[src/rtl/itcm_ctrl.sv]
// itcm_ctrl
//   Instruction-TCM controller between the IFU fetch-request channel and a
//   single-port synchronous SRAM with one-cycle read latency.
//   - Accepts one fetch command per cycle (valid/ready).
//   - Returns the instruction word one cycle after the command handshake.
//   - Tracks whether the SRAM output register still holds the last word read
//     (holdup). A fetch to that same word skips the SRAM access.
//   - A misaligned fetch (addr[1:0] != 0) gets an error response with zero data.
//
// Ports
//   clk, rst_n             core clock, async active-low reset
//   ifu2itcm_cmd_*         fetch command: valid/ready/byte address
//   ifu2itcm_rsp_*         fetch response: valid/ready/rdata/err
//   ifu2itcm_holdup        SRAM output currently holds the word at last_addr
//   itcm_ram_cs/addr/dout  SRAM read enable, word address, read data
module itcm_ctrl #(
  parameter int ITCM_ADDR_WIDTH = 16
) (
  input  logic                       clk,
  input  logic                       rst_n,
  input  logic                       ifu2itcm_cmd_valid,
  output logic                       ifu2itcm_cmd_ready,
  input  logic [ITCM_ADDR_WIDTH-1:0] ifu2itcm_cmd_addr,
  output logic                       ifu2itcm_rsp_valid,
  input  logic                       ifu2itcm_rsp_ready,
  output logic [31:0]                ifu2itcm_rsp_rdata,
  output logic                       ifu2itcm_rsp_err,
  output logic                       ifu2itcm_holdup,
  output logic                       itcm_ram_cs,
  output logic [ITCM_ADDR_WIDTH-3:0] itcm_ram_addr,
  input  logic [31:0]                itcm_ram_dout
);

  localparam int WAW = ITCM_ADDR_WIDTH - 2;

  logic           rsp_vld_q,   rsp_vld_d;
  logic           rsp_err_q,   rsp_err_d;
  logic           holdup_q,    holdup_d;
  logic [WAW-1:0] last_addr_q, last_addr_d;

  logic           cmd_ready;
  logic           cmd_hsk;
  logic           rsp_hsk;
  logic           misalgn;
  logic           reuse;
  logic           ram_cs;
  logic [WAW-1:0] word_addr;

  always_comb begin
    word_addr = ifu2itcm_cmd_addr[ITCM_ADDR_WIDTH-1:2];
    // A pending response blocks new commands unless it is drained this cycle,
    // so the SRAM output cannot change under a stalled response.
    cmd_ready = ~rsp_vld_q | ifu2itcm_rsp_ready;
    cmd_hsk   = ifu2itcm_cmd_valid & cmd_ready;
    rsp_hsk   = rsp_vld_q & ifu2itcm_rsp_ready;
    misalgn   = ifu2itcm_cmd_addr[1:0] != 2'b00;
    // The SRAM output register already has this word; no read needed.
    reuse     = holdup_q & (word_addr == last_addr_q);
    ram_cs    = cmd_hsk & ~misalgn & ~reuse;
  end

  always_comb begin
    rsp_vld_d   = rsp_vld_q;
    rsp_err_d   = rsp_err_q;
    holdup_d    = holdup_q;
    last_addr_d = last_addr_q;
    if (cmd_hsk) begin
      // New command overrides a response drained in the same cycle.
      rsp_vld_d = 1'b1;
      rsp_err_d = misalgn;
      if (ram_cs) begin
        last_addr_d = word_addr;
        holdup_d    = 1'b1;
      end
    end else if (rsp_hsk) begin
      rsp_vld_d = 1'b0;
    end
  end

  always_ff @(posedge clk or negedge rst_n) begin
    if (!rst_n) begin
      rsp_vld_q   <= 1'b0;
      rsp_err_q   <= 1'b0;
      holdup_q    <= 1'b0;
      last_addr_q <= '0;
    end else begin
      rsp_vld_q   <= rsp_vld_d;
      rsp_err_q   <= rsp_err_d;
      holdup_q    <= holdup_d;
      last_addr_q <= last_addr_d;
    end
  end

  assign ifu2itcm_cmd_ready = cmd_ready;
  assign ifu2itcm_rsp_valid = rsp_vld_q;
  assign ifu2itcm_rsp_err   = rsp_err_q;
  assign ifu2itcm_rsp_rdata = rsp_err_q ? 32'h0 : itcm_ram_dout;
  assign ifu2itcm_holdup    = holdup_q;
  assign itcm_ram_cs        = ram_cs;
  assign itcm_ram_addr      = word_addr;

endmodule

[config.mk]
export PLATFORM = ihp-sg13g2
export DESIGN_NAME = itcm_ctrl
export DESIGN_NICKNAME = d
export VERILOG_FILES = /design/src/rtl/itcm_ctrl.sv
export SDC_FILE = /design/constraint.sdc
export NUM_CORES = 1
export LEC_CHECK = 0
export ABC_CLOCK_PERIOD_IN_PS = 1100
export BUFFER_PORTS_ARGS = -buffer_cell sg13g2_buf_2
export CORE_AREA = 20 20 94 97
export DETAILED_ROUTE_END_ITERATION = 16
export DIE_AREA = 0 0 114 117
export PLACE_DENSITY = 0.73
export SKIP_LAST_GASP = 1
export SLEW_MARGIN = 25
export SYNTH_ARGS = -nofsm -noshare
export SYNTH_HDL_FRONTEND = slang
export SYNTH_SLANG_ARGS = --single-unit
[constraint.sdc]
create_clock -name clk -period 1.1 [get_ports clk]
set_clock_uncertainty 0.1 [all_clocks]
set_input_delay 0.055 -clock clk [delete_from_list [all_inputs] [get_ports clk]]
set_output_delay 0.055 -clock clk [all_outputs]
set_load 0.02 [all_outputs]
==> results of run 1 <==
==> repair_timing <==
item                                    CTS  global route
pin swaps                                 4             5
gates cloned                              0             0
resized for setup                         3             6
setup buffers                             4             3
hold endpoints to repair                 13             0
endpoints found under the setup margin   16            16
hold buffers                             13             0
==> power breakdown <==
group	total, mW	internal [mW]	switching [mW]
sequential	1.03	0.986	0.0476
clock	0.320	0.175	0.145
combinational	0.567	0.320	0.246
total	1.92	1.48	0.439
==> worst max path at each step <==
stage | from | endpoint | slack (ns) | cells after the start
4_1_cts | last_addr_q[10] | last_addr_q[2] | -0.17 | 7
3_5_place_dp | last_addr_q[7] | last_addr_q[12] | -0.08 | 6
5_1_grt | last_addr_q[4] | last_addr_q[3] | -0.18 | 7
3_3_place_gp | last_addr_q[8] | last_addr_q[13] | -0.03 | 6
6_report | last_addr_q[5] | last_addr_q[3] | -0.16 | 7
2_1_floorplan | ifu2itcm_rsp_valid | last_addr_q[4] | -0.09 | 5
==> critical path, cell delays in order (launching register included) <==
cell	delay (ns)
dfrbpq_2	0.19
xnor2_1	0.09
nand4_1	0.17
nor4_2	0.18
nor3_2	0.08
buf_8	0.09
buf_1	0.08
mux2_2	0.15
==> per-stage QoR <==
stage	hold slack (ns)	utilization	setup TNS, ns	worst slack, ns
2_1_floorplan	0.0518	-	-0.752	-0.0888
3_3_place_gp	0.127	0.535	-0.353	-0.0305
3_5_place_dp	0.128	0.535	-1.04	-0.0804
4_1_cts	0.000356	0.604	-2.25	-0.171
5_1_grt	0.00438	0.611	-2.47	-0.182
6_report	0.00365	0.611	-1.97	-0.155
==> Yosys cell counts, drive strengths merged <==
cell,n,area share
dfrbpq,17,0.44
nand2,1,0.0038
buf,19,0.082
mux2,15,0.15
xnor2,14,0.11
nand3,1,0.0048
nand4,3,0.017
nand2b,2,0.0096
or2,2,0.011
nor2b,32,0.15
nor4,1,0.012
nor3,1,0.0086
==> routing by layer <==
layer,global-route usage,vias up
Metal4,0,0
Metal5,0,-
Metal1,-,605
Metal3,0.118,4
Metal2,0.0988,475
==> placed cells by master (no fill, tap or decap) <==
| cell | Yosys | routed |
|---|---|---|
| buf_1 | 18 | 18 |
| buf_2 | 0 | 103 |
| buf_4 | 0 | 6 |
| buf_8 | 1 | 4 |
| dfrbpq_1 | 17 | 11 |
| dfrbpq_2 | 0 | 6 |
| dlygate4sd3_1 | 0 | 13 |
| inv_1 | 0 | 3 |
| mux2_1 | 9 | 9 |
| mux2_2 | 6 | 6 |
| nand2_2 | 0 | 1 |
| nand2b_1 | 2 | 2 |
| nand3_1 | 1 | 1 |
| nand4_1 | 3 | 3 |
| nor2b_1 | 32 | 32 |
| nor3_2 | 1 | 1 |
| nor4_2 | 1 | 1 |
| or2_1 | 1 | 1 |
| or2_2 | 1 | 1 |
| xnor2_1 | 14 | 14 |
==> cell type report <==
type	count	share of cell area
Timing Repair Buffer	139	0.430
Clock buffer	5	0.0225
Multi-Input combinational cell	72	0.281
Sequential cell	17	0.262
Clock inverter	3	0.00506
==> state kept, by name, summed over array words and instances, names as in the netlist <==
signal and flops:
ifu2itcm_rsp_valid 1, ifu2itcm_rsp_err 1, ifu2itcm_holdup 1, last_addr_q 14
==> logic make-up after synthesis <==
family	share of synthesized area
buf+inv	0.0817
mux	0.150
flops	0.441
xor+xnor	0.108
simple gates	0.220
==> flow_summary.json, run 1 <==
{
  "status": "finished with violations",
  "violations": "negative setup slack",
  "cts_buffers": 5,
  "tightest_slew_ns": 0.228,
  "first_pass_iters": 3,
  "setup_viol": 16,
  "grt-ovfl-total": 0,
  "tap_cells": 0,
  "critical_path_class": "flip-flop to flip-flop",
  "dpl_cell_area_um2": 2820,
  "fanout_violations": 0,
  "finish.instance_area_um2": 3220,
  "finalCritPeriodShare": 1.14,
  "p_total_mw": 1.92,
  "viasPerCell": 4.59,
  "hpwlAfterDp_um": 4940,
  "grtUsageTotal": 0.0550,
  "die_w_um": 114,
  "grt_max_degree": 9,
  "hold_viol": 0,
  "clkSinkCount": 17,
  "antenna_left": 0,
  "wl_metal2_um": 2330,
  "clockRootBuffer": "buf_4",
  "first_iter_violations": 42,
  "required_ns": 1.06,
  "grt_setup_unrepaired": "true",
  "initial_core_util": 0.358,
  "end_kind": "flip-flop",
  "drive_gt1_frac": 0.547,
  "core_area_um2": 5270,
  "routedWlPerCell_um": 25.2,
  "synth-seq-cells": 17,
  "antenna_cells": 0,
  "post-route-min-period_ns": 1.26,
  "netlist_area_um2": 1890,
  "dieArea_um2": 13300,
  "multi_input_comb_area_um2": 905,
  "cp_max_fo": 8,
  "cts_buffer_depth": 2,
  "grt_pass1_wl_um": 7830,
  "syn_nets": 160,
  "routed_wl_um": 5960,
  "setup_slack_ns": -0.155,
  "cap_violations": 0,
  "worstPathArrival_ns": 1.22,
  "clk_latency_ns": 0.18,
  "grt_pass1_vias": 1121,
  "routed.top_layer": "Metal4",
  "min_path_cells": 2,
  "num_rows": 19,
  "synth_cell_types": 15,
  "r2r_cells": 7,
  "drc": 0,
  "clkTransAtPathRegs_ns": 0.04,
  "vias": 1084,
  "p_leak_nw": 157,
  "r2r_slack_ns": -0.16,
  "wl_metal4_um": 19,
  "reg2reg_from": "last_addr_q[5]",
  "hold_start": "ifu2itcm_cmd_addr[14]",
  "nets": 287,
  "slew_headroom": 0.909,
  "p_per_area_nw_per_um2": 596,
  "syn_inst": 108,
  "peakVddDrop_mv": 3.32,
  "maxSlewViolCount": 0,
  "place_congestion": 0.569,
  "dp.cells": 208,
  "portBuffers": 102,
  "io_pins": 103,
  "dr_wl_metal3_um": 3610,
  "final-seq-area_um2": 844,
  "die_h_um": 117,
  "ys_seq_area_frac": 0.441,
  "final_cells": 236,
  "fmax_mhz": 797,
  "syn_avg_cell_area_um2": 17.5,
  "htree_levels": 2,
  "area_growth_pct": 70.7,
  "critPathLaunchType": "flip-flop",
  "min_path_type": "input pin to flip-flop",
  "r2r_end": "last_addr_q[3]",
  "min_to": "last_addr_q[12]",
  "antenna_found_initial": 0,
  "fillers": 278,
  "yosys_warnings": 1,
  "cts_tree": "built"
}
Power figures use the tool's default switching activity.
==> inputs of run 2 (changes only) <==
Settings changed: ABC_AREA set to 1, CORE_AREA 20 20 94 97 to 20 20 96 99, DIE_AREA 0 0 114 117 to 0 0 116 119, PLACE_DENSITY 0.73 to 0.74.
==> flow_summary.json, run 2 <==
{
  "path_common_cell": "nand2_2",
  "dieArea_um2": 13800,
  "layout_common_cells": "buf_2 (102), nand2_1 (35), nor2b_1 (32), buf_1 (19), dlygate4sd3_1 (17)",
  "cts_buffer_depth": 2,
  "crit_chain": "xor2_1, nor2_2, nand2_2, nor2_2, nand2_2, nand2_2, buf_8, inv_4, buf_8",
  "fin_util": 0.646,
  "grtUsageTotal": 0.0692,
  "viasPerCell": 4.84,
  "fmax_mhz": 857,
  "violations": "negative setup slack",
  "first_pass_iters": 4,
  "routed_wl_um": 7140,
  "portBuffers": 102,
  "tap_cells": 0,
  "routedWlPerCell_um": 23.4,
  "p_total_mw": 1.95,
  "yosys-top-cells-count": "nand2_1 (48), nor2b_1 (32), buf_1 (19)",
  "critical_path_class": "flip-flop to primary output",
  "antenna_found_initial": 0,
  "maxSlewViolCount": 0,
  "io_pins": 103,
  "slew_headroom": 0.906,
  "clkTransAtPathRegs_ns": 0.04,
  "critPathLaunchType": "flip-flop",
  "post-route-min-period_ns": 1.17,
  "cts_tree": "built",
  "layout_commonest_cell": "buf_2",
  "min_path_type": "input pin to flip-flop",
  "whs_ns": 0.0747,
  "syn_nets": 222,
  "hold_viol": 0,
  "grt_setup_unrepaired": "true",
  "synth-seq-cells": 17,
  "p_leak_nw": 156,
  "required_ns": 0.94,
  "ys_seq_area_frac": 0.395,
  "grt_pass1_wl_um": 10400,
  "grt_max_degree": 9,
  "netlist_area_um2": 2110,
  "place_congestion": 0.666,
  "cp_max_fo": 2,
  "syn_inst": 170,
  "end_kind": "primary output",
  "vias": 1476,
  "initial_core_util": 0.367,
  "largest_reg_flops": 14,
  "core_area_um2": 5730,
  "synth_cell_types": 16,
  "p_per_area_nw_per_um2": 526,
  "yosys.area.top_type_share": 0.395,
  "clockRootBuffer": "buf_4",
  "htree_levels": 2,
  "hpwlAfterDp_um": 5580,
  "critPathMaxStageDelay_ns": 0.19,
  "syn_avg_cell_area_um2": 12.4,
  "worstPathArrival_ns": 1.01,
  "fanout_violations": 0,
  "drive_gt1_frac": 0.505,
  "die_h_um": 119,
  "die_w_um": 116,
  "top_register": "last_addr_q",
  "setup_slack_ns": -0.0667,
  "num_rows": 20,
  "setup_tns_ns": -0.274,
  "clk_latency_ns": 0.19,
  "area_growth_pct": 75.7,
  "min_path_cells": 4,
  "r2r_cells": 10,
  "setup_viol": 14,
  "clkSinkCount": 17,
  "antenna_left": 0,
  "synth_area_leaders": "dfrbpq_1 (40%), nand2_1 (17%), nor2b_1 (14%)",
  "cts_buffers": 5,
  "first_iter_violations": 43,
  "yosysMostFrequentCell": "nand2_1",
  "cap_violations": 0,
  "peakVddDrop_mv": 7.58,
  "synth_top_area_cell": "dfrbpq_1",
  "drc": 0,
  "yosys_warnings": 1,
  "status": "finished with violations",
  "grt-ovfl-total": 0,
  "tightest_slew_ns": 0.237,
  "cpMaxStageDelayCell": "dfrbpq_2",
  "finalCritPeriodShare": 1.06,
  "grt_pass1_vias": 1438,
  "nets": 356,
  "antenna_cells": 0,
  "ys.flop_type": "dfrbpq_1"
}
==> run 2: layer usage <==
layer	vias up	wire (um)	global-route usage
Metal1	781	-	-
Metal2	663	3850	0.180
Metal3	32	3140	0.107
Metal4	0	150	0
Metal5	-	0	0
==> run 2: worst max-delay path: cells and delay by family, from the launching register on <==
kind / cells / cell delay [ns]
simple gates: 5 / 0.37
flops: 1 / 0.19
buf+inv: 3 / 0.17
xor+xnor: 1 / 0.10
==> run 2: final cells by class <==
class,instances,area [um2]
fillers,317,2030
repair buffers,148,1570
multi-input cells,120,1120
flip-flops and latches,17,849
clock buffers,5,72.6
inverters,12,72.6
clock inverters,3,16.3
==> run 2: metrics by stage <==
| step | cells | area [um2] | setup slack, ns |
|---|---|---|---|
| after floorplan | 170 | 2110 | 0.0405 |
| after global placement | 269 | 3040 | 0.0429 |
| after detailed placement | 269 | 3040 | 0.0133 |
| after CTS | 298 | 3520 | -0.0450 |
| after global routing | 305 | 3700 | -0.122 |
| final | 305 | 3700 | -0.0667 |
==> run 2: where the power goes <==
group	switching [mW]	internal [mW]
Clock	0.153	0.175
Combinational	0.295	0.301
Sequential	0.0473	0.977
==> run 2: path summary, 6_finish.rpt <==
check	startpoint	to	slack [ns]
max reg2reg	last_addr_q[12]	last_addr_q[4]	-0.03
max in group asynchronous	rst_n	ifu2itcm_rsp_err	0.29
max	last_addr_q[12]	itcm_ram_cs	-0.07
min	ifu2itcm_cmd_addr[1]	ifu2itcm_rsp_err	0.07
min reg2reg	last_addr_q[5]	last_addr_q[5]	0.20
min in group asynchronous	rst_n	last_addr_q[1]	0.31
==> run 2: timing repair <==
action,4_1_cts,5_1_grt
endpoints found under the hold margin,17,0
setup buffers,4,7
setup endpoints to repair,3,16
hold buffers,17,0
resized for setup,16,31
pin swaps,8,7
==> run 2: kinds of logic after synthesis <==
family / Yosys count / share of synthesized area
simple gates: 111 / 0.438
compound gates: 1 / 0.00431
flops: 17 / 0.395
buf+inv: 33 / 0.108
xor+xnor: 8 / 0.0551
